This design was run with modified .lib files in place of the original ASAP7 PDK's. Gate delays, capacitances and power were changed (see the excerpt below), so these are not the results of the original ASAP7. The PDK's .lef, .gds and wire RC files are unchanged.

$ cat config.mk
export PLATFORM = asap7
export DESIGN_NAME = led_pattern_ctrl_flat
export DESIGN_NICKNAME = d
export VERILOG_FILES = /design/src/rtl/led_ctrl_pkg.sv /design/src/rtl/led_pattern_ctrl_if.sv /design/src/rtl/led_tick_gen.sv /design/src/rtl/led_pattern_ctrl.sv /design/src/flat_wrapper.sv
export SDC_FILE = /design/constraint.sdc
export NUM_CORES = 1
export LEC_CHECK = 0
export BUFFER_PORTS_ARGS = -buffer_cell BUFx4_ASAP7_75t_R
export CAP_MARGIN = 10
export CORE_MARGIN = 1
export CORE_UTILIZATION = 61
export CORNER = TC
export CTS_CLUSTER_SIZE = 24
export DETAILED_ROUTE_END_ITERATION = 6
export MAX_ROUTING_LAYER = M5
export PLACE_DENSITY = 0.81
export REMOVE_ABC_BUFFERS = 1
export SLEW_MARGIN = 0
export SYNTH_ARGS = -nofsm -noshare
export SYNTH_HDL_FRONTEND = slang
export SYNTH_SLANG_ARGS = --single-unit
export TC_NLDM_LIB_FILES = /design/modified/asap7sc7p5t_AO_RVT_TT_nldm_211120.lib /design/modified/asap7sc7p5t_INVBUF_RVT_TT_nldm_220122.lib /design/modified/asap7sc7p5t_OA_RVT_TT_nldm_211120.lib /design/modified/asap7sc7p5t_SIMPLE_RVT_TT_nldm_211120.lib /design/modified/asap7sc7p5t_SEQ_RVT_TT_nldm_220123.lib
$ cat constraint.sdc
# times in ps, capacitances in fF
create_clock -name clk -period 410 [get_ports clk]
set_input_delay 20.5 -clock clk [delete_from_list [all_inputs] [get_ports clk]]
set_output_delay 20.5 -clock clk [all_outputs]
set_load 2 [all_outputs]
$ cat src/rtl/led_ctrl_pkg.sv
// Shared definitions for the LED pattern sequencer: mode encodings,
// entry patterns and switch bit-field positions.
package led_ctrl_pkg;

    localparam int unsigned LED_W = 8;
    localparam int unsigned SW_W  = 8;

    localparam int unsigned SW_MODE_LO  = 0;
    localparam int unsigned SW_MODE_HI  = 1;
    localparam int unsigned SW_SPEED_LO = 2;
    localparam int unsigned SW_SPEED_HI = 3;
    localparam int unsigned SW_HOLD     = 7;

    typedef enum logic [1:0] {
        MODE_OFF    = 2'b00,
        MODE_BLINK  = 2'b01,
        MODE_CHASE  = 2'b10,
        MODE_BOUNCE = 2'b11
    } mode_e;

    localparam logic [LED_W-1:0] LED_ENTRY_OFF    = 8'h00;
    localparam logic [LED_W-1:0] LED_ENTRY_BLINK  = 8'hFF;
    localparam logic [LED_W-1:0] LED_ENTRY_CHASE  = 8'h01;
    localparam logic [LED_W-1:0] LED_ENTRY_BOUNCE = 8'h01;

    // Pattern loaded on the edge a new mode is accepted
    function automatic logic [LED_W-1:0] entry_pattern(input mode_e m);
        case (m)
            MODE_BLINK:  entry_pattern = LED_ENTRY_BLINK;
            MODE_CHASE:  entry_pattern = LED_ENTRY_CHASE;
            MODE_BOUNCE: entry_pattern = LED_ENTRY_BOUNCE;
            default:     entry_pattern = LED_ENTRY_OFF;
        endcase
    endfunction

endpackage

$ cat src/rtl/led_pattern_ctrl_if.sv
// Board-side bundle: raw slide switches in, LED drive out.
interface led_pattern_ctrl_if
    import led_ctrl_pkg::*;
();
    logic [SW_W-1:0]  sw;
    logic [LED_W-1:0] led;

    modport master (output sw, input led);
    modport slave  (input sw, output led);
endinterface

$ cat src/rtl/led_tick_gen.sv
// Free-running prescaler; tick marks the last count of each period.
module led_tick_gen #(
    parameter int unsigned TICK_DIV = 25_000_000
) (
    input  logic clk,
    input  logic rst_n,
    input  logic hold,
    input  logic clr,
    output logic tick
);
    localparam int unsigned CNT_W = (TICK_DIV > 1) ? $clog2(TICK_DIV) : 1;
    localparam logic [CNT_W-1:0] CNT_MAX = CNT_W'(TICK_DIV - 1);

    logic [CNT_W-1:0] pre_cnt_q, pre_cnt_d;

    // Clear beats hold so a mode entry always restarts the period
    always_comb begin
        pre_cnt_d = pre_cnt_q;
        if (clr) begin
            pre_cnt_d = '0;
        end else if (!hold) begin
            pre_cnt_d = (pre_cnt_q == CNT_MAX) ? '0 : pre_cnt_q + CNT_W'(1);
        end
    end

    always_ff @(posedge clk or negedge rst_n) begin
        if (!rst_n) pre_cnt_q <= '0;
        else        pre_cnt_q <= pre_cnt_d;
    end

    assign tick = !hold && !clr && (pre_cnt_q == CNT_MAX);

endmodule

$ cat src/rtl/led_pattern_ctrl.sv
// 8-LED pattern sequencer (off/blink/chase/bounce) driven by debounced
// mode switches, a speed select and a hold switch.
module led_pattern_ctrl
    import led_ctrl_pkg::*;
#(
    parameter int unsigned TICK_DIV   = 25_000_000,
    parameter int unsigned DEB_CYCLES = 1_000_000
) (
    input  logic                 clk,
    input  logic                 rst_n,
    led_pattern_ctrl_if.slave    bus
);
    localparam int unsigned DEB_W = (DEB_CYCLES > 1) ? $clog2(DEB_CYCLES) : 1;
    localparam logic [DEB_W-1:0] DEB_MAX = DEB_W'(DEB_CYCLES - 1);

    logic [SW_W-1:0]  sw_meta_q, sw_meta_d;
    logic [SW_W-1:0]  sw_s_q, sw_s_d;
    logic [DEB_W-1:0] deb_cnt_q, deb_cnt_d;
    logic [2:0]       stp_cnt_q, stp_cnt_d;
    mode_e            mode_q, mode_d;
    logic             dir_q, dir_d;
    logic [LED_W-1:0] led_q, led_d;

    mode_e      mode_sw;
    logic [1:0] speed;
    logic       hold;
    logic [2:0] stp_lim;
    logic       mode_chg;
    logic       tick;
    logic       step;

    assign mode_sw = mode_e'(sw_s_q[SW_MODE_HI:SW_MODE_LO]);
    assign speed   = sw_s_q[SW_SPEED_HI:SW_SPEED_LO];
    assign hold    = sw_s_q[SW_HOLD];
    assign stp_lim = 3'((4'b0001 << speed) - 4'b0001);

    // Synchronizer and mode debounce; the counter clears on the edge sw_s moves
    always_comb begin
        sw_meta_d = bus.sw;
        sw_s_d    = sw_meta_q;
        deb_cnt_d = deb_cnt_q;
        if (sw_s_d[SW_MODE_HI:SW_MODE_LO] != sw_s_q[SW_MODE_HI:SW_MODE_LO]) begin
            deb_cnt_d = '0;
        end else if (deb_cnt_q != DEB_MAX) begin
            deb_cnt_d = deb_cnt_q + DEB_W'(1);
        end
    end

    assign mode_chg = (deb_cnt_q == DEB_MAX) && (mode_sw != mode_q);

    led_tick_gen #(.TICK_DIV(TICK_DIV)) u_tick_gen (
        .clk   (clk),
        .rst_n (rst_n),
        .hold  (hold),
        .clr   (mode_chg),
        .tick  (tick)
    );

    // Step counter; >= lets a lowered speed step on the very next tick
    always_comb begin
        stp_cnt_d = stp_cnt_q;
        step      = 1'b0;
        if (mode_chg) begin
            stp_cnt_d = '0;
        end else if (tick) begin
            if (stp_cnt_q >= stp_lim) begin
                step      = 1'b1;
                stp_cnt_d = '0;
            end else begin
                stp_cnt_d = stp_cnt_q + 3'd1;
            end
        end
    end

    always_ff @(posedge clk or negedge rst_n) begin
        if (!rst_n) begin
            sw_meta_q <= '0;
            sw_s_q    <= '0;
            deb_cnt_q <= '0;
            stp_cnt_q <= '0;
            mode_q    <= MODE_OFF;
            dir_q     <= 1'b0;
            led_q     <= '0;
        end else begin
            sw_meta_q <= sw_meta_d;
            sw_s_q    <= sw_s_d;
            deb_cnt_q <= deb_cnt_d;
            stp_cnt_q <= stp_cnt_d;
            mode_q    <= mode_d;
            dir_q     <= dir_d;
            led_q     <= led_d;
        end
    end

    // Next state: mode entry wins over a coincident step
    always_comb begin
        mode_d = mode_q;
        dir_d  = dir_q;
        if (mode_chg) begin
            mode_d = mode_sw;
            dir_d  = 1'b0;
        end else if (step && (mode_q == MODE_BOUNCE)) begin
            if (!dir_q && (led_q == 8'h80))     dir_d = 1'b1;
            else if (dir_q && (led_q == 8'h01)) dir_d = 1'b0;
        end
    end

    always_comb begin
        led_d = led_q;
        if (mode_chg) begin
            led_d = entry_pattern(mode_sw);
        end else if (step) begin
            case (mode_q)
                MODE_BLINK:  led_d = ~led_q;
                MODE_CHASE:  led_d = {led_q[LED_W-2:0], led_q[LED_W-1]};
                MODE_BOUNCE: begin
                    if (dir_q) led_d = (led_q == 8'h01) ? 8'h02 : (led_q >> 1);
                    else       led_d = (led_q == 8'h80) ? 8'h40 : (led_q << 1);
                end
                default:     led_d = LED_ENTRY_OFF;
            endcase
        end
    end

    assign bus.led = led_q;

endmodule
$ cat src/flat_wrapper.sv
// flat-port wrapper written by rule: the top's interface ports become plain ports
module led_pattern_ctrl_flat import led_ctrl_pkg::*;
#(
    parameter int unsigned TICK_DIV   = 25_000_000,
    parameter int unsigned DEB_CYCLES = 1_000_000
)
  (clk, rst_n, bus_sw, bus_led);
  led_pattern_ctrl_if bus_i ();
  input  logic clk;
  input  logic rst_n;
  input wire logic [$bits(bus_i.sw)-1:0] bus_sw;
  output wire logic [$bits(bus_i.led)-1:0] bus_led;
  assign bus_i.sw = bus_sw;
  assign bus_led = bus_i.led;
  led_pattern_ctrl #(.TICK_DIV(TICK_DIV), .DEB_CYCLES(DEB_CYCLES)) u_core (.clk(clk), .rst_n(rst_n), .bus(bus_i));
endmodule
$ cat asap7_excerpts/config.mk
# From asap7/config.mk (excerpt)
# A value set with ?= is a default, which the design's own settings replace.
export DONT_USE_CELLS          = *x1p*_ASAP7* *xp*_ASAP7*
export DONT_USE_CELLS          += SDF* ICG*
export IO_PLACER_H             ?= M4
export IO_PLACER_V             ?= M5
export MIN_ROUTING_LAYER       ?= M2
export MIN_CLK_ROUTING_LAYER   ?= M4
export MAX_ROUTING_LAYER       ?= M7
$ cat asap7_excerpts/tech.lef
# From asap7/lef/asap7_tech_1x_201209.lef (excerpt)
LAYER M2
  TYPE ROUTING ;
  DIRECTION HORIZONTAL ;
  WIDTH 0.018 ;
  PITCH 0.045 0.036 ;
END M2
LAYER M3
  TYPE ROUTING ;
  DIRECTION VERTICAL ;
  PITCH 0.036 ;
  WIDTH 0.018 ;
END M3
LAYER M4
  TYPE ROUTING ;
  DIRECTION HORIZONTAL ;
  PITCH 0.048 ;
  WIDTH 0.024 ;
END M4
LAYER M5
  TYPE ROUTING ;
  DIRECTION VERTICAL ;
  PITCH 0.048 ;
  WIDTH 0.024 ;
END M5
LAYER M6
  TYPE ROUTING ;
  DIRECTION HORIZONTAL ;
  PITCH 0.064 ;
  WIDTH 0.032 ;
END M6
LAYER M7
  TYPE ROUTING ;
  DIRECTION VERTICAL ;
  PITCH 0.064 ;
  WIDTH 0.032 ;
  TYPE ROUTING ;
  DIRECTION VERTICAL ;
END M7
# From asap7/lef/asap7sc7p5t_28_R_1x_220121a.lef (excerpt)
SITE asap7sc7p5t
  CLASS CORE ;
  SIZE 0.054 BY 0.270 ;
END asap7sc7p5t
$ cat asap7_excerpts/setRC.tcl
# From asap7/setRC.tcl (excerpt)
# kohm/um and fF/um, for estimates until the routed wires are extracted.
set_layer_rc -layer M2 -resistance 4.62311E-02 -capacitance 1.84542E-01
set_layer_rc -layer M3 -resistance 3.63251E-02 -capacitance 1.53955E-01
set_layer_rc -layer M4 -resistance 2.03083E-02 -capacitance 1.89434E-01
set_layer_rc -layer M5 -resistance 1.93005E-02 -capacitance 1.71593E-01
set_layer_rc -layer M6 -resistance 1.18619E-02 -capacitance 1.76146E-01
set_layer_rc -layer M7 -resistance 1.25311E-02 -capacitance 1.47030E-01
set_wire_rc -signal -resistance 3.23151E-02 -capacitance 1.73323E-01
set_wire_rc -clock -resistance 5.13971E-02 -capacitance 1.44549E-01
$ cat asap7_excerpts/modified/cells.lib
/* Modified .lib (not the original ASAP7 values) */
/* Excerpt of the modified library that the flow read. Cells: for some kinds of gate, the type with
   the most instances after synthesis of the first run. Some cells of the worst setup path after
   synthesis of the first run are included. Some of that path's arcs have their delay table, with
   only the index points near the path's slews and loads. Of an arc's conditions, only those that
   set its delay on the path are kept. Further tables are examples, with their first few index
   points only. Units and nominal conditions, the same in each file, are given once. Other cells,
   attributes and tables are omitted. */
/* /design/modified/asap7sc7p5t_AO_RVT_TT_nldm_211120.lib (modified) */
library (asap7sc7p5t_AO_RVT_TT_nldm_211120) {
  delay_model : table_lookup;
  capacitive_load_unit (1,ff);
  leakage_power_unit : "1pW";
  time_unit : "1ps";
  voltage_unit : "1V";
  input_threshold_pct_fall : 50;
  input_threshold_pct_rise : 50;
  nom_voltage : 0.7;
  output_threshold_pct_fall : 50;
  output_threshold_pct_rise : 50;
  slew_lower_threshold_pct_fall : 10;
  slew_lower_threshold_pct_rise : 10;
  slew_upper_threshold_pct_fall : 90;
  slew_upper_threshold_pct_rise : 90;
  lu_table_template (delay_template_7x7_x1) {
    variable_1 : input_net_transition;
    variable_2 : total_output_net_capacitance;
  }
  cell (AO21x1_ASAP7_75t_R) {
    area : 0.08748;
    leakage_power () {
      value : 92.2131;
    }
    pin (Y) {
      direction : output;
      function : "(A1 * A2) + (B)";
      timing () {
        related_pin : "A1";
        timing_sense : positive_unate;
        timing_type : combinational;
        cell_rise (delay_template_7x7_x1) {
          index_1 ("5, 10, 20");
          index_2 ("0.72, 1.44, 2.88");
          values ( \
            "13.1262, 15.7026, 20.3841", \
            "13.9984, 16.5735, 21.2507", \
            "15.6005, 18.1784, 22.8651" \
          );
        }
      }
    }
    pin (A1) {
      direction : input;
      capacitance : 0.45594;
    }
    pin (A2) {
      direction : input;
      capacitance : 0.467416;
    }
    pin (B) {
      direction : input;
      capacitance : 0.468004;
    }
  }
}
/* /design/modified/asap7sc7p5t_INVBUF_RVT_TT_nldm_220122.lib (modified) */
library (asap7sc7p5t_INVBUF_RVT_TT_nldm_211120) {
  lu_table_template (delay_template_7x7_x1) {
    variable_1 : input_net_transition;
    variable_2 : total_output_net_capacitance;
  }
  cell (BUFx2_ASAP7_75t_R) {
    area : 0.0729;
    leakage_power () {
      value : 72.3058;
    }
    pin (Y) {
      direction : output;
      function : "A";
    }
    pin (A) {
      direction : input;
      capacitance : 0.544965;
    }
  }
  cell (BUFx3_ASAP7_75t_R) {
    area : 0.08748;
    pin (Y) {
      direction : output;
      function : "A";
      timing () {
        related_pin : "A";
        timing_sense : positive_unate;
        timing_type : combinational;
        cell_fall (delay_template_7x7_x1) {
          index_1 ("10, 20, 40");
          index_2 ("5.76, 11.52");
          values ( \
            "22.8642, 29.1364", \
            "26.2944, 32.4075", \
            "32.3528, 38.6484" \
          );
        }
      }
    }
    pin (A) {
      direction : input;
      capacitance : 0.642182;
    }
  }
  cell (INVx1_ASAP7_75t_R) {
    area : 0.04374;
    leakage_power () {
      value : 43.9966;
    }
    pin (Y) {
      direction : output;
      function : "!A";
      timing () {
        related_pin : "A";
        timing_sense : negative_unate;
        timing_type : combinational;
        cell_rise (delay_template_7x7_x1) {
          index_1 ("5, 10, 20");
          index_2 ("0.72, 1.44, 2.88");
          values ( \
            "7.39065, 10.5301, 16.6658", \
            "9.30832, 12.429, 18.5248", \
            "12.4047, 16.3374, 22.6461" \
          );
        }
      }
    }
    pin (A) {
      direction : input;
      capacitance : 0.719116;
    }
  }
}
/* /design/modified/asap7sc7p5t_OA_RVT_TT_nldm_211120.lib (modified) */
library (asap7sc7p5t_OA_RVT_TT_nldm_211120) {
  lu_table_template (delay_template_7x7_x1) {
    variable_1 : input_net_transition;
    variable_2 : total_output_net_capacitance;
  }
  cell (OA21x2_ASAP7_75t_R) {
    area : 0.10206;
    leakage_power () {
      value : 144.036;
    }
    pin (Y) {
      direction : output;
      function : "(A1 * B) + (A2 * B)";
      timing () {
        related_pin : "A1";
        timing_sense : positive_unate;
        timing_type : combinational;
        cell_rise (delay_template_7x7_x1) {
          index_1 ("5, 10, 20");
          index_2 ("1.44, 2.88, 5.76");
          values ( \
            "22.0866, 25.9483, 32.6509", \
            "23.6792, 27.5382, 34.2325", \
            "27.1454, 30.9459, 37.652" \
          );
        }
      }
    }
    pin (A1) {
      direction : input;
      capacitance : 0.615699;
    }
    pin (A2) {
      direction : input;
      capacitance : 0.649229;
    }
    pin (B) {
      direction : input;
      capacitance : 0.635646;
    }
  }
}
/* /design/modified/asap7sc7p5t_SIMPLE_RVT_TT_nldm_211120.lib (modified) */
library (asap7sc7p5t_SIMPLE_RVT_TT_nldm_211120) {
  lu_table_template (delay_template_7x7_x1) {
    variable_1 : input_net_transition;
    variable_2 : total_output_net_capacitance;
  }
  power_lut_template (power_template_7x7_x1) {
    variable_1 : input_transition_time;
    variable_2 : total_output_net_capacitance;
  }
  cell (AND2x2_ASAP7_75t_R) {
    area : 0.08748;
    leakage_power () {
      value : 89.8716;
    }
    pin (Y) {
      direction : output;
      function : "(A * B)";
      timing () {
        related_pin : "B";
        timing_sense : positive_unate;
        timing_type : combinational;
        cell_rise (delay_template_7x7_x1) {
          index_1 ("5, 10, 20, 40");
          index_2 ("1.44, 2.88");
          values ( \
            "17.4487, 20.6997", \
            "18.9378, 22.1827", \
            "21.6811, 24.902", \
            "26.267, 29.5667" \
          );
        }
      }
    }
    pin (A) {
      direction : input;
      capacitance : 0.579991;
    }
    pin (B) {
      direction : input;
      capacitance : 0.631586;
    }
  }
  cell (NAND2x1_ASAP7_75t_R) {
    area : 0.08748;
    leakage_power () {
      value : 57.4784;
    }
    pin (Y) {
      direction : output;
      function : "(!A) + (!B)";
      timing () {
        related_pin : "A";
        timing_sense : negative_unate;
        timing_type : combinational;
        cell_rise (delay_template_7x7_x1) {
          index_1 ("5, 10, 20");
          index_2 ("0.72, 1.44, 2.88");
          values ( \
            "9.44316, 12.1406, 17.4017", \
            "11.0042, 13.7901, 19.0337", \
            "14.3331, 17.0666, 22.3752" \
          );
        }
      }
      internal_power () {
        related_pin : "B";
        rise_power (power_template_7x7_x1) {
          index_1 ("5, 10, 20");
          index_2 ("0.72, 1.44");
          values ( \
            "0.230735, 0.239914", \
            "0.221658, 0.228849", \
            "0.212678, 0.21815" \
          );
        }
      }
    }
    pin (A) {
      direction : input;
      capacitance : 0.970379;
    }
    pin (B) {
      direction : input;
      capacitance : 0.970524;
    }
  }
  cell (NOR2x1_ASAP7_75t_R) {
    area : 0.08748;
    leakage_power () {
      value : 39.3901;
    }
    pin (Y) {
      direction : output;
      function : "(!A * !B)";
      timing () {
        related_pin : "A";
        timing_sense : negative_unate;
        timing_type : combinational;
        cell_rise (delay_template_7x7_x1) {
          index_1 ("5, 10");
          index_2 ("0.72, 1.44, 2.88");
          values ( \
            "10.8255, 14.098, 20.545", \
            "12.5793, 15.8777, 22.3581" \
          );
        }
      }
    }
    pin (A) {
      direction : input;
      capacitance : 1.21165;
    }
    pin (B) {
      direction : input;
      capacitance : 1.23079;
    }
  }
  cell (OR3x1_ASAP7_75t_R) {
    area : 0.08748;
    leakage_power () {
      value : 81.0049;
    }
    pin (Y) {
      direction : output;
      function : "(A) + (B) + (C)";
    }
    pin (A) {
      direction : input;
      capacitance : 0.544188;
    }
    pin (B) {
      direction : input;
      capacitance : 0.508817;
    }
    pin (C) {
      direction : input;
      capacitance : 0.50908;
    }
  }
  cell (OR5x1_ASAP7_75t_R) {
    area : 0.11664;
    pin (Y) {
      direction : output;
      function : "(A) + (B) + (C) + (D) + (E)";
      timing () {
        related_pin : "E";
        timing_sense : positive_unate;
        timing_type : combinational;
        cell_fall (delay_template_7x7_x1) {
          index_1 ("10, 20, 40, 80");
          index_2 ("0.72, 1.44, 2.88, 5.76, 11.52");
          values ( \
            "43.7383, 47.9879, 54.8367, 65.9862, 85.2678", \
            "45.5099, 49.7644, 56.6076, 67.7553, 87.0547", \
            "48.5467, 52.8141, 59.6475, 70.7938, 90.0858", \
            "53.103, 57.4494, 64.3782, 75.6271, 94.9983" \
          );
        }
      }
    }
    pin (A) {
      direction : input;
      capacitance : 0.475328;
    }
    pin (B) {
      direction : input;
      capacitance : 0.432094;
    }
    pin (C) {
      direction : input;
      capacitance : 0.430566;
    }
    pin (D) {
      direction : input;
      capacitance : 0.431145;
    }
    pin (E) {
      direction : input;
      capacitance : 0.465468;
    }
  }
  cell (TIEHIx1_ASAP7_75t_R) {
    area : 0.04374;
    leakage_power () {
      value : 0.815455;
    }
    pin (H) {
      direction : output;
      function : "1";
    }
  }
  cell (XOR2x2_ASAP7_75t_R) {
    area : 0.16038;
    leakage_power () {
      value : 148.363;
    }
    pin (Y) {
      direction : output;
      function : "(A * !B) + (!A * B)";
      timing () {
        related_pin : "B";
        timing_sense : negative_unate;
        timing_type : combinational;
        when : "A";
        cell_rise (delay_template_7x7_x1) {
          index_1 ("20, 40");
          index_2 ("1.44, 2.88");
          values ( \
            "43.4003, 47.7589", \
            "50.1581, 54.5923" \
          );
        }
      }
      internal_power () {
        related_pin : "B";
        when : "!A";
        rise_power (power_template_7x7_x1) {
          index_1 ("5, 10");
          index_2 ("1.44, 2.88, 5.76");
          values ( \
            "0.227768, 0.234891, 0.243997", \
            "0.224544, 0.232061, 0.241293" \
          );
        }
      }
    }
    pin (A) {
      direction : input;
      capacitance : 0.884004;
    }
    pin (B) {
      direction : input;
      capacitance : 0.93315;
    }
  }
}
/* /design/modified/asap7sc7p5t_SEQ_RVT_TT_nldm_220123.lib (modified) */
library (asap7sc7p5t_SEQ_RVT_TT_nldm_220123) {
  lu_table_template (delay_template_7x7) {
    variable_1 : input_net_transition;
    variable_2 : total_output_net_capacitance;
  }
  power_lut_template (passive_power_template_7x1) {
    variable_1 : input_transition_time;
  }
  cell (DFFASRHQNx1_ASAP7_75t_R) {
    area : 0.37908;
    leakage_power () {
      value : 253.928;
    }
    pin (QN) {
      direction : output;
      function : "IQN";
      timing () {
        related_pin : "CLK";
        timing_sense : non_unate;
        timing_type : rising_edge;
        cell_fall (delay_template_7x7) {
          index_1 ("5, 10");
          index_2 ("2.88, 5.76");
          values ( \
            "53.1007, 63.7098", \
            "54.4669, 65.0759" \
          );
        }
      }
    }
    pin (CLK) {
      direction : input;
      capacitance : 0.472157;
      internal_power () {
        when : "(!D * !RESETN * !SETN * !QN)";
        rise_power (passive_power_template_7x1) {
          index_1 ("5, 10");
          values ( \
            "0.234972, 0.232415" \
          );
        }
      }
    }
    pin (D) {
      direction : input;
      capacitance : 0.572913;
    }
    pin (RESETN) {
      direction : input;
      capacitance : 0.754586;
    }
    pin (SETN) {
      direction : input;
      capacitance : 1.10104;
    }
    ff (IQN,IQNN) {
      clear : "!SETN";
      clocked_on : "CLK";
      next_state : "!D";
      preset : "!RESETN";
    }
  }
}
Results with the modified .lib:
Use of the excerpt's cells after synthesis of the first run:

Instances and area
* DFFASRHQNx1: number 69, area 26.157 um^2
* NAND2x1: number 37, area 3.237 um^2
* INVx1: number 30, area 1.312 um^2
* AND2x2: number 27, area 2.362 um^2
* OR3x1: number 24, area 2.100 um^2
* XOR2x2: number 17, area 2.726 um^2
* OR5x1: number 17, area 1.983 um^2
* OA21x2: number 13, area 1.327 um^2
* BUFx2: number 13, area 0.948 um^2
* AO21x1: number 10, area 0.875 um^2
* NOR2x1: number 8, area 0.700 um^2
* BUFx3: number 1, area 0.087 um^2
* TIEHIx1: number 1, area 0.044 um^2
* other types (15): number 96, area 10.702 um^2
* total: number 363, area 54.558 um^2

Slew, load and delay along the worst setup path after synthesis of the first run:

OpenSTA, ideal clock, no wires.

* path kind: reg-to-reg
* launch clock arrival: 0.0 ps

Arc by arc
* DFFASRHQNx1: pins CLK->QN, edge in and out rise->fall, input slew 0.0 ps, load capacitance 3.18 fF, arc delay 52.8 ps, output arrival 52.8 ps
* OR4x1: pins A->Y, edge in and out fall->fall, input slew 31.7 ps, load capacitance 0.64 fF, arc delay 35.5 ps, output arrival 88.4 ps
* BUFx3: pins A->Y, edge in and out fall->fall, input slew 12.8 ps, load capacitance 5.95 fF, arc delay 24.0 ps, output arrival 112.4 ps
* OR5x1: pins D->Y, edge in and out fall->fall, input slew 16.8 ps, load capacitance 3.55 fF, arc delay 58.1 ps, output arrival 170.5 ps
* OR5x1: pins E->Y, edge in and out fall->fall, input slew 33.8 ps, load capacitance 2.97 fF, arc delay 59.0 ps, output arrival 229.5 ps
* OR5x1: pins E->Y, edge in and out fall->fall, input slew 30.3 ps, load capacitance 1.57 fF, arc delay 52.0 ps, output arrival 281.5 ps
* XOR2x2: pins B->Y, edge in and out fall->rise, input slew 21.3 ps, load capacitance 0.63 fF, arc delay 41.4 ps, output arrival 322.9 ps
* AND2x2: pins B->Y, edge in and out rise->rise, input slew 10.7 ps, load capacitance 0.57 fF, arc delay 17.2 ps, output arrival 340.0 ps

* arrival time: 340.0 ps
* required time: 395.3 ps
* slack: 55.2 ps

Results with the modified .lib:
==> impl.org, run 1 <==
** Run status
- The flow ran to the end, and the final reports show no timing, DRC or antenna violations.

** Setup path
- Crit path required time :: about 450 ps
- The worst setup path is captured at a register.
- Type of the worst setup path :: register to register
- Arrival time at the worst endpoint :: a little over 400 ps
- The worst setup path is launched from a register.
- In this run the worst path has a maximum fanout of 6.

** Finish
- Total inserted antenna cells :: 0
- Post-route cell area :: approximately 63 um2
- Number of nets at the end of the flow :: approximately 470
- Non-filler instance count after layout :: 534
- Final cell utilization of the core :: 0.728
- Fraction of layout cells with a size suffix above 1 :: 0.288
- Fill cells in the final layout number approximately 440.
- In the layout the commonest cells are DFFASRHQNx1, TIEHIx1, NAND2x1.
- Layout overhead on the synthesized area :: 15.2%

** Timing
- Time the worst path needs with I/O delays and setup :: 359 ps
- Total Negative Setup Slacks :: 0 ps
- Worst Skew :: 5.95 ps
- Worst slew margin relative to its limit :: 0.505
- Setup repair after global routing left no endpoint under its margin.
- Achievable Freq :: between 2000 and 3000 MHz
- The worst path meets setup with roughly 50 ps of slack.
- For the pin with the worst max-slew slack, the measured transition is 158 ps.
- Setup violations, final :: 0
- Final hold violation count :: 0
- Hold is met by around 4.3 ps.
- The number of slew-limit violations in the final report came to 0.
- Final worst-path cycle share :: 0.877

** Global routing
- In the global route stage, overall resource usage came out at 0.109.
- Vias in the first global route :: around 3400
- First-pass GRT wire length :: roughly 1500 um
- Pin count of the biggest net entering global routing :: 70
- Overflow after GRT :: 0

** Drt
- The detailed router placed 3555 vias in this run.
- DR DRC count :: 0
- Via density per instance :: about 6.7
- First-pass detailed-route iteration total :: 2
- Drt first-iter violations :: 84
- In this run the remaining antenna-violating nets after routing total 0.
- The final layout contains routed wiring with a total length of approximately 860 um.
- Routed wire length per instance :: roughly 1.6 um

** Die
- The initialized floorplan defines 34 standard-cell rows.
- The die is about 11 um tall.
- For this configuration, the core starts out at a cell density of 0.633.
- The die covers 131 um2.
- Count of boundary I/O pins :: 18
- The total area inside the core boundary comes to 86.3 um2.
- Die outline width :: 11.5 um

** Power and ir drop
- Across the VDD grid, the largest voltage drop is between 2 and 2.5 mV.
- Power Dens Cells :: around 4900 mW/mm2
- PnR Total Power :: about 310 uW
- For this design the static power due to leakage is roughly 33 nW.

** Synth
- Count of yosys warnings during synthesis :: 1
- In this run, distinct cell masters in the synthesized netlist total 28.
- Counting flops with an async set or reset pin after synthesis yields a share of 1.00.
- A synthesized cell averages around 0.15 um2.
- Synthesis inferred 69 register bits.
- For this run, the leading register cell type out of synthesis is DFFASRHQNx1.
- Cell Area, Synth :: ~55 um2
- Sequential element share of the synthesized area :: 0.479
- Post-Syn Instances :: roughly 360

** CTS
- Clock Pin Slew Worst Setup and Hold Paths :: 32 ps
- Number of gates resized after CTS :: 0
- Number of sinks on the clock net :: 69
- In this run the number of H-tree levels came out at 3.
- Max clock buf depth :: 2
- Clock tree synthesis selected as its root buffer the cell BUFx2.
- TritonCTS built the clock tree.
- Num CTS Buffers :: 9
- Clock latency on the worst-skew pair :: between 50 and 60 ps

** Placed design
- The congestion estimate from routability-driven global placement came to 0.564.
- Port bufs :: 14
- Half-perimeter wire length after detailed placement :: around 600 um
- OpenSTA, run right after detailed placement, puts the worst setup slack at between 60 and 70 ps.
- Counting tap cells, the placed design contains a total of ~500 instances.
- Dpl cell area :: between 60 and 70 um2

** Job
- Maximum capacitance violations :: 0

** Worst hold path
- The min-delay analysis places its worst path in the category input pin to asynchronous set/reset pin.
==> cells in the mapped netlist (all sizes together), types with 4 or more instances <==
library cell / number / area, um2
BUF: 14 / 1.04
XOR2: 17 / 2.73
INV: 30 / 1.31
OR4: 12 / 1.22
NAND2: 37 / 3.24
OA21: 13 / 1.33
AO32: 6 / 0.700
AND3: 24 / 2.10
XNOR2: 9 / 1.44
OAI21: 11 / 1.28
OR3: 24 / 2.10
OA211: 6 / 0.700
AOI21: 4 / 0.467
AO21: 10 / 0.875
AND2: 27 / 2.36
AND4: 5 / 0.510
DFFASRHQN: 69 / 26.2
OR2: 11 / 0.962
OR5: 17 / 1.98
NOR2: 8 / 0.700
==> sequential cells by signal (all words and copies together), names as in the netlist <==
signal / flops
u_core.sw_s_q: 5
u_core.mode_q: 2
u_core.bus.led: 8
u_core.sw_meta_q: 5
u_core.stp_cnt_q: 3
u_core.u_tick_gen.pre_cnt_q: 25
u_core.deb_cnt_q: 20
u_core.dir_q: 1
==> path summary, 6_finish.rpt <==
| path | startpoint | to | slack, ps | cells past startpoint |
|---|---|---|---|---|
| worst max-delay path | u_core.deb_cnt_q[0] | u_core.deb_cnt_q[19] | 51 | 6 |
| worst min-delay path | rst_n | u_core.sw_meta_q[1] | 4 | 2 |
| worst max register to register | u_core.deb_cnt_q[0] | u_core.deb_cnt_q[19] | 51 | 6 |
| worst min register to register | u_core.sw_meta_q[7] | u_core.sw_s_q[7] | 38 | 1 |
| max in group asynchronous | rst_n | u_core.u_tick_gen.pre_cnt_q[6] | 361 | 2 |
| min in group clk | bus_sw[1] | u_core.sw_meta_q[1] | 14 | 4 |
==> power breakdown <==
group,total [mW],switching (mW),leakage (nW),internal [mW]
clock,0.119,0.0685,0.949,0.0505
sequential,0.139,0.0159,9.09,0.123
combinational,0.0531,0.0247,23.3,0.0284
total,0.311,0.109,33.3,0.202
==> routing by layer <==
layer	global-route usage	routed length [um]	up-vias
M5	0.0283	22	0
M4	0.0168	48	28
M7	-	0	-
M1	-	-	1392
M6	-	0	0
M3	0.186	479	141
M2	0.173	306	1994
==> critical path: stages, from the launching register on <==
cell and delay (ps):
DFFASRHQNx1 63, OR4x1 42, OR5x1 62, OR5x1 62, OR5x1 54, XOR2x2 43, AND2x2 18
==> logic make-up after synthesis <==
family | share of synthesized area
and+or+nand+nor | 0.286
DFF | 0.479
AOI/OAI and AO/OA | 0.114
buffers and inverters | 0.0430
xor gates and xnor gates | 0.0764
other | 0.000802
==> repair_timing <==
| action | in CTS | in global routing |
|---|---|---|
| hold endpoints to repair | 51 | 0 |
| setup buffers | 0 | 0 |
| hold buffers | 16 | 0 |
==> final cells by class <==
type | count | area [um2] | share of cell area
Inverter | 30 | 1.31 | 0.0209
Tap cell | 68 | 1.98 | 0.0316
Sequential cell | 69 | 26.2 | 0.416
Clock buffer | 13 | 1.30 | 0.0207
Timing Repair Buffer | 33 | 2.86 | 0.0455
Multi-Input combinational cell | 249 | 26.0 | 0.414
Clock inverter | 3 | 0.190 | 0.00302
Tie cell | 69 | 3.02 | 0.0480
No activity file was read; power rests on OpenSTA's default activity.
==> inputs of run 2 (changes only) <==
- CORE_MARGIN: 1 -> default
- CORE_UTILIZATION: 61 -> 62
- PLACE_DENSITY: 0.81 -> 0.82
- SYNTH_HIERARCHICAL: default -> 1
- SYNTH_MINIMUM_KEEP_SIZE: default -> 0
Results with the modified .lib:
==> run 2 against run 1 <==
Compared with the run above:
- critical path depth rose by 4
- clock power fell by 11%
- hold slack improved by 4.7 ps
- total power fell by 3.3%
- combinational power rose by 2%
- setup slack got worse by 27 ps
- sequential power barely moved
- sequential share of layout area fell by 0.42 points
- non-clock buffer count rose by 4
- routed wire length rose by 6.2%
- first-iteration DRC count rose by 54%
- clock-buffer cell count fell by 1
==> impl.org, run 2 <==
** Run status
- Result of the run :: finished clean

** Finish
- From synthesis to final layout, the design area changed by 14.4%.
- Post-route cell area :: 63.5 um2 (+1.0%)
- The fraction of final layout cells sized beyond drive strength 1 came to 0.260 (-0.0271).
- Number of nets at the end of the flow :: 487 (+3.4%)
- The filler cell count in the final layout came to 468 (+6.1%).
- Ranked by flip-flop count, first place goes to u_core/u_tick_gen/pre_cnt_q.
- The number of cells in the finished layout apart from fillers came to 548 (+2.6%).
- Most frequent cells in the layout :: DFFASRHQNx1, TIEHIx1, INVx1
- The total inserted antenna cells was 0 (unchanged).
- The number of flip-flops in the largest register came to 25 (unchanged).

** Power and ir drop
- Standby leakage power :: 34.3 nW (+3.1%)
- Sw power :: 108 uW (-1.3%)
- The ratio of total power to cell area came to 4730 mW/mm2 (-4.3%).
- The internal power contribution is 193 uW (-4.5%).
- The sequential share of power was 0.468 (+0.022).
- The relative contribution of the clock network to total power was 0.353 (-0.030).
- IR drop worst, VDD :: 1.82 mV (-21%)
- The final total power was 300 uW (-3.3%).
- Relative contribution of combinational cells to total power :: 0.180 (+0.009)
- The net switching share of the total power is 0.359 (+0.00759).

** Placed design
- Gp weighted congestion :: 0.580 (+2.9%)
- Number of placed cells counting well taps :: 518 (+3.2%)
- Dpl cell area :: 61.1 um2 (+1.6%)
- The pre-CTS setup slack is 27.2 ps (-33.4 ps).
- Half-perimeter wire length after detailed placement :: 619 um (+1.7%)
- The quantity of I/O buffers inserted on ports was 14 (unchanged).

** Timing
- Setup repair after global routing left no endpoint under its margin.
- The final critical-path setup slack came to 23.1 ps (-27.5 ps).
- The setup skew after layout came to 5.92 ps (-0.0313 ps).
- The final hold violation count was 0 (unchanged).
- Hold_ws :: 9.00 ps (+4.73 ps)
- Achievable Freq :: 2580 MHz (-7.1%)
- Transition time at the pin with the least slew margin :: 159 ps (+0.911 ps)
- The worst slew slack as a fraction of its limit came to 0.502 (-0.00285).
- Setup violations, final :: 0 (unchanged)
- Time the worst path needs with I/O delays and setup :: 387 ps (+27.5 ps)
- The number of slew-limit violations in the final report is 0 (unchanged).
- Final worst-path cycle share :: 0.944 (+0.0670)

** Global routing
- The via count of the first global-routing pass was 3480 (+1.4%).
- The largest net degree at the start of global routing came to 70 (unchanged).
- The residual overflow from global routing came to 0 (unchanged).
- Total global-route track usage :: 0.113 (+0.00414)
- The first-pass GRT wire length came to 1530 um (+3.1%).

** Die
- The total die area came to 131 um2 (about the same).
- The initial core utilization is 0.643 (+0.0107).
- The core area is 86.3 um2 (unchanged).
- The count of standard-cell rows is 34 (unchanged).
- Count of boundary I/O pins :: 18 (unchanged)
- Vert. Die Dim :: 11.5 um (about the same)
- Die outline width :: 11.5 um (about the same)

** Drt
- The final wirelength was 909 um (+6.2%).
- Detailed-route via count :: 3919 (+10%)
- The iteration-0 DRC count of the detailed router is 129 (+54%).
- DR DRC count :: 0 (unchanged)
- The post-detailed-route count of antenna-violating nets is 0 (unchanged).
- The final routed wire length divided by cell count is 1.66 um (+3.5%).
- Via density per instance :: 7.15 (+7.4%)
- The count of TritonRoute iterations in the first routing pass is 4 (+2).

** CTS
- Num CTS Buffers :: 9 (unchanged)
- Number of gates resized after CTS :: 0 (unchanged)
- Clock latency on the worst-skew pair :: 59 ps (about the same)
- Number of sinks on the clock net :: 69 (unchanged)
- In this run the clock root is driven by a BUFx2.
- TritonCTS built the clock tree.
- H-tree depth :: 3 (unchanged)
- Clock Pin Slew Worst Setup and Hold Paths :: 32 ps (about the same)
- The clock tree buffer depth was 2 (unchanged).

** Synth
- Post-Syn Instances :: 376 (+3.6%)
- Synth area leader :: DFFASRHQNx1
- The register bit count reported by yosys is 69 (unchanged).
- Most used flip-flop cell after synthesis :: DFFASRHQNx1
- Sequential element share of the synthesized area :: 0.471 (-0.00794)
- Distinct cell type count after synthesis :: 33 (+18%)
- Ranked by total cell area, the synthesized netlist is headed by DFFASRHQNx1, OR3x1, NAND2x1.
- Ranked by instance count, the synthesized netlist is headed by DFFASRHQNx1, INVx1, OR3x1.
- The post-synthesis area per instance came to 0.148 um2 (-1.8%).
- Most common cell in the synthesized netlist :: DFFASRHQNx1
- The proportion of synthesized flip-flops having asynchronous set or reset came to 1.00 (unchanged).
- Cell Area, Synth :: 55.5 um2 (+1.7%)
- Count of yosys warnings during synthesis :: 34 (+33)
- The area share of the leading cell type in the synthesized netlist came to 0.471 (-0.00794).

** Worst hold path
- The tightest min-delay check is of the input pin to asynchronous set/reset pin type.

** Setup path
- STA classifies the critical path endpoint as a register.
- Maximum fanout along the worst path :: 11 (+5)
- Type of origin of the critical path :: register
- The setup path with the least slack is of type register to register.
- The worst path arrival time is 432 ps (+29 ps).
- Crit path required time :: 455 ps (+2 ps)

** Job
- The number of max-capacitance violations reported is 0 (unchanged).
-- run 2: final timing paths --
check / start / endpoint / slack (ps) / depth (start not counted)
setup / recovery: u_core/deb_cnt_q[18] / u_core/bus.led[7] / 23 / 10
hold / removal: rst_n / u_core/deb_cnt_q[11] / 9 / 2
setup reg to reg: u_core/deb_cnt_q[18] / u_core/bus.led[7] / 23 / 10
hold reg to reg: u_core/sw_meta_q[3] / u_core/sw_s_q[3] / 38 / 1
max in group asynchronous: rst_n / u_core/stp_cnt_q[2] / 359 / 2
min in group clk: bus_sw[2] / u_core/sw_meta_q[2] / 16 / 4
-- run 2: per-stage QoR --
stage | util | setup TNS, ps
2_1_floorplan | - | -131
4_1_cts | 0.736 | 0
3_3_place_gp | 0.708 | 0
5_1_grt | 0.736 | 0
3_5_place_dp | 0.708 | 0
6_report | 0.736 | 0
-- run 2: critical path, stage by stage, from the launching register on --
cell and delay [ps]:
DFFASRHQNx1 64, OR3x1 35, OR3x1 32, NOR3x1 32
AND3x1 33, INVx1 33, AND3x1 35, OAI21x1 15
AO221x1 41, OA21x2 35, AO21x1 15
-- run 2: what timing repair did --
action	4_1_cts	5_1_grt
hold buffers	16	0
hold endpoints to repair	27	0
setup buffers	0	0
-- run 2: layer usage --
metal | routed length [um] | GRT usage | vias up | share of wire
M1 | - | - | 1461 | -
M2 | 336 | 0.212 | 2214 | 0.37
M3 | 464 | 0.169 | 229 | 0.51
M4 | 92 | 0.0231 | 15 | 0.10
M5 | 15 | 0.0215 | 0 | 0.017
M6 | 0 | - | 0 | 0
M7 | 0 | - | - | 0
-- run 2: power groups by stage --
stage	sequential (mW)	clock, mW	combinational, mW
2_1_floorplan	0.142	0	0.0431
3_3_place_gp	0.143	0	0.0504
3_5_place_dp	0.144	0	0.0511
4_1_cts	0.140	0.107	0.0537
5_1_grt	0.141	0.113	0.0569
6_report	0.140	0.106	0.0540
-- run 2: area by class of cell --
cell class	count	area [um2]	share of cell area
timing repair buffer	37	3.21	0.0505
clock buffer	12	1.08	0.0170
multi-input combinational	254	26.3	0.414
sequential	69	26.2	0.412
tie	69	3.02	0.0476
tap	68	1.98	0.0312
inverter	37	1.62	0.0255
clock inverter	2	0.117	0.00184
-- run 2: cell families after synthesis --
| logic type | after synthesis | share of synthesized area |
|---|---|---|
| and+or+nand+nor | 164 | 0.280 |
| AOI/OAI and AO/OA | 75 | 0.151 |
| DFF | 69 | 0.471 |
| buffers and inverters | 51 | 0.0531 |
| xor gates and xnor gates | 15 | 0.0434 |
| other | 2 | 0.00158 |
==> inputs of run 3 (changes only) <==
- ABC_AREA: default -> 1
- CORE_UTILIZATION: 62 -> 63
- PLACE_DENSITY: 0.82 -> 0.83
Results with the modified .lib:
==> run 3 against run 2 <==
Compared with the run above:
- the flow now finishes with violations (negative hold slack)
- design area rose by 22%
- die area up 18%
- synthesized cell count rose by 36%
- hold slack worse by 10 ps
- sequential cell count stayed put
- setup slack improved by 14 ps
- sequential power down 6%
- critical path type unchanged
- largest power group unchanged
==> impl.org, run 3 <==
** Finish
- From synthesis to final layout, the design area changed by 12.4%.
- The total inserted antenna cells came to 0 (unchanged).
- Most frequent cells in the layout :: INVx1, DFFASRHQNx1, TIEHIx1
- The register with the most flip-flops in the final layout is u_core/u_tick_gen/pre_cnt_q.
- Leaving out fill and tap cells, the most frequent cell in the layout is INVx1.
- Max FFs per register :: 25 (unchanged)
- Fraction of layout cells with a size suffix above 1 :: 0.214 (-0.0465)
- Number of nets at the end of the flow :: 622 (+28%)

** Setup path
- The cell family contributing the most delay on the critical path is simple AND/OR/NAND/NOR gates.
- Arrival time at the worst endpoint :: 418 ps (-14 ps)
- Series of cell instances along the critical path :: NOR2x1, AND4x1, AND4x1, INVx2, AND4x2, NAND2x1, AOI22x1, AOI21x1, AOI21x1, AOI21x1
- The peak fanout along the critical path came to 10 (-1).
- Most Frequent Cell on Critical Path :: AOI21x1
- Crit path buffers/inverters :: 1 (unchanged)
- Type of the worst setup path :: register to register
- The data required time at the worst endpoint came to 454 ps (about the same).
- Largest stage delay on the critical path :: 67 ps (+4 ps)
- Worst-path cell with the longest stage delay :: DFFASRHQNx1
- Critical Path End Type :: register
- Type of origin of the critical path :: register

** Die
- The count of standard-cell rows came to 38 (+12%).
- The core area is 106 um2 (+23%).
- Count of boundary I/O pins :: 18 (unchanged)
- Vert. Die Dim :: 12.4 um (+8.5%)
- The total die area is 155 um2 (+18%).
- The die boundary width is 12.4 um (+8.5%).
- Starting density of the core :: 0.645 (+0.00211)

** Drt
- The routed via count was 4793 (+22%).
- The routed via count divided by cell count was 6.92 (-3.3%).
- The M3 wirelength from detailed routing came to 605 um (+30%).
- Drt first-iter violations :: 120 (-7.0%)
- Antenna viol nets, final :: 0 (unchanged)
- Total length of routed wires :: 1170 um (+28%)
- First-pass detailed-route iteration total :: 4 (unchanged)
- The detailed-routed wire length on M4 was 115 um (+25%).
- The total routed wire length on the M2 layer came to 431 um (+28%).
- Signal routing reaches up to M5.
- DR DRC count :: 0 (unchanged)
- The final routed wire length divided by cell count came to 1.68 um (+1.4%).

** Power and ir drop
- Power Dens Cells :: 4120 mW/mm2 (-13%)
- IR drop worst, VDD :: 2.38 mV (+31%)
- PnR Total Power :: 318 uW (+5.8%)
- The static leakage power is 39.9 nW (+16%).

** Run status
- Failing checks :: negative hold slack
- Result of the run :: complete, but fails checks

** Global routing
- Overflow after GRT :: 0 (unchanged)
- Pin count of the biggest net entering global routing :: 70 (unchanged)
- The global-route usage over all layers was 0.128 (+0.0156).
- Vias in the first global route :: 4433 (+27%)
- The first-pass GRT wire length is 1980 um (+30%).

** CTS
- The number of sinks on the clock net came to 69 (unchanged).
- The number of buffers inserted during clock tree synthesis was 9 (unchanged).
- Cell at the root of the clock tree :: BUFx2
- Clock Pin Slew Worst Setup and Hold Paths :: 33 ps (about the same)
- H-tree depth :: 3 (unchanged)
- Clock tree from TritonCTS :: built
- The post-CTS setup repair buffer count is 0 (unchanged).
- Max clock buf depth :: 2 (unchanged)
- The latest clock arrival within the worst-skew pair was 61 ps (+2 ps).

** Timing
- Hold_ws :: -1.48 ps (-10.5 ps)
- The setup skew after layout came to 6.49 ps (+0.576 ps).
- The total of endpoints with negative setup slack in the final report is 0 (unchanged).
- Worst slew margin relative to its limit :: 0.427 (-0.0745)
- The part of the cycle the worst path needs came to 0.910 (-0.0333).
- Total count of max-transition violations in the final report :: 0 (unchanged)
- The final hold violation count came to 1 (+1).
- RSZ-0062 raised after global routing :: no
- Time the worst path needs with I/O delays and setup :: 373 ps (-13.7 ps)
- The top achievable clock speed is 2680 MHz (+3.7%).
- The slew at the pin closest to its max-slew limit came to 183 ps (+23.8 ps).

** Placed design
- The placer's final routability congestion estimate is 0.599 (+3.3%).
- The quantity of I/O buffers inserted on ports was 14 (unchanged).
- The HPWL after detailed placement came to 851 um (+37%).

** Synth
- The post-synthesis area per instance came to 0.134 um2 (-9.1%).
- Ys async rst share :: 1.00 (unchanged)
- Most used flip-flop cell after synthesis :: DFFASRHQNx1
- The register bit count reported by yosys is 69 (unchanged).
- The total of warnings raised by yosys is 34 (unchanged).
- Commonest cells in the synthesized netlist :: INVx1, DFFASRHQNx1, NAND2x1
- Ranked by total cell area, the synthesized netlist is headed by DFFASRHQNx1, NAND2x1, AOI21x1.
- The area share of the leading cell type in the synthesized netlist came to 0.381 (-0.0904).
- The synthesized design spends more area on one cell type than any other, namely DFFASRHQNx1.
- The part of the Yosys area used for sequential elements is 0.381 (-0.0904).
- Distinct cell type count after synthesis :: 39 (+18%)
- Most common cell in the synthesized netlist :: INVx1
- Cell Area, Synth :: 68.6 um2 (+24%)
- Post-Syn Instances :: 512 (+36%)

** Worst hold path
- Path category of the worst min-delay check :: input pin to asynchronous set/reset pin

** Job
- Maximum capacitance violations :: 0 (unchanged)
run 3: cell count changes after synthesis, sizes merged, moves of 10 or more:
cell | before | now
AND2 | 19 | 41
AND3 | 25 | 44
AND4 | 6 | 19
AO21 | 21 | 36
AOI21 | 7 | 34
AOI211 | 1 | 16
INV | 37 | 75
NAND2 | 26 | 58
NOR2 | 11 | 47
OA21 | 13 | 3
OR2 | 14 | 2
OR3 | 28 | 2
OR4 | 18 | 6
OR5 | 10 | 0
run 3: routing by layer:
metal | vias to the layer above | global-route usage
M1 | 1836 | -
M2 | 2649 | 0.234
M3 | 295 | 0.205
M4 | 13 | 0.0200
M5 | 0 | 0.0199
M6 | 0 | -
M7 | - | -
run 3: repair_timing:
item	CTS	global route
endpoints found under the hold margin	45	0
resized for setup	0	0
hold buffers	16	0
run 3: power breakdown:
group	internal (mW)	total [mW]	switching [mW]
sequential	0.119	0.132	0.0133
combinational	0.0254	0.0599	0.0344
clock	0.0540	0.126	0.0717
total	0.198	0.318	0.119
run 3: cells by family (layout without fill, tap and decap cells):
| group | after synthesis | in the layout | share of synthesized area |
|---|---|---|---|
| AO/OA/AOI/OAI | 112 | 112 | 0.196 |
| XOR/XNOR | 12 | 12 | 0.0282 |
| buffers and inverters | 88 | 126 | 0.0667 |
| flip-flops | 69 | 69 | 0.381 |
| other | 2 | 69 | 0.00127 |
| AND/OR/NAND/NOR | 229 | 229 | 0.327 |
run 3: metrics by stage:
stage               worst slack, ps  TNS (ps)   util  cells  instance area [um2]
finish                         36.8         0  0.725    693                 77.2
global route                   20.8         0  0.725    693                 77.2
CTS                            38.3         0  0.725    693                 77.2
detailed placement             43.6         0  0.700    661                 74.4
global placement               49.4         0  0.700    661                 74.4
floorplan                     -8.98     -8.98      -    566                 70.3
run 3: layout make-up:
type                       count  area (um2)
inverter                      75        3.35
tap                           76        2.22
sequential                    69        26.2
multi-input combinational    353        37.8
tie                           69        3.02
fill                         553        29.2
clock inverter                 3       0.204
clock buffer                  13        1.36
timing repair buffer          35        3.03
run 3: worst paths after layout:
kind | from | slack (ps) | to | cells after the start
worst max register to register | u_core/deb_cnt_q[17] | 37 | u_core/bus.led[6] | 10
worst min register to register | u_core/sw_meta_q[3] | 34 | u_core/sw_s_q[3] | 1
max in group asynchronous | rst_n | 356 | u_core/u_tick_gen/pre_cnt_q[11] | 2
worst max-delay path | u_core/deb_cnt_q[17] | 37 | u_core/bus.led[6] | 10
min in group clk | bus_sw[2] | 12 | u_core/sw_meta_q[2] | 4
worst min-delay path | rst_n | -1 | u_core/u_tick_gen/pre_cnt_q[16] | 2
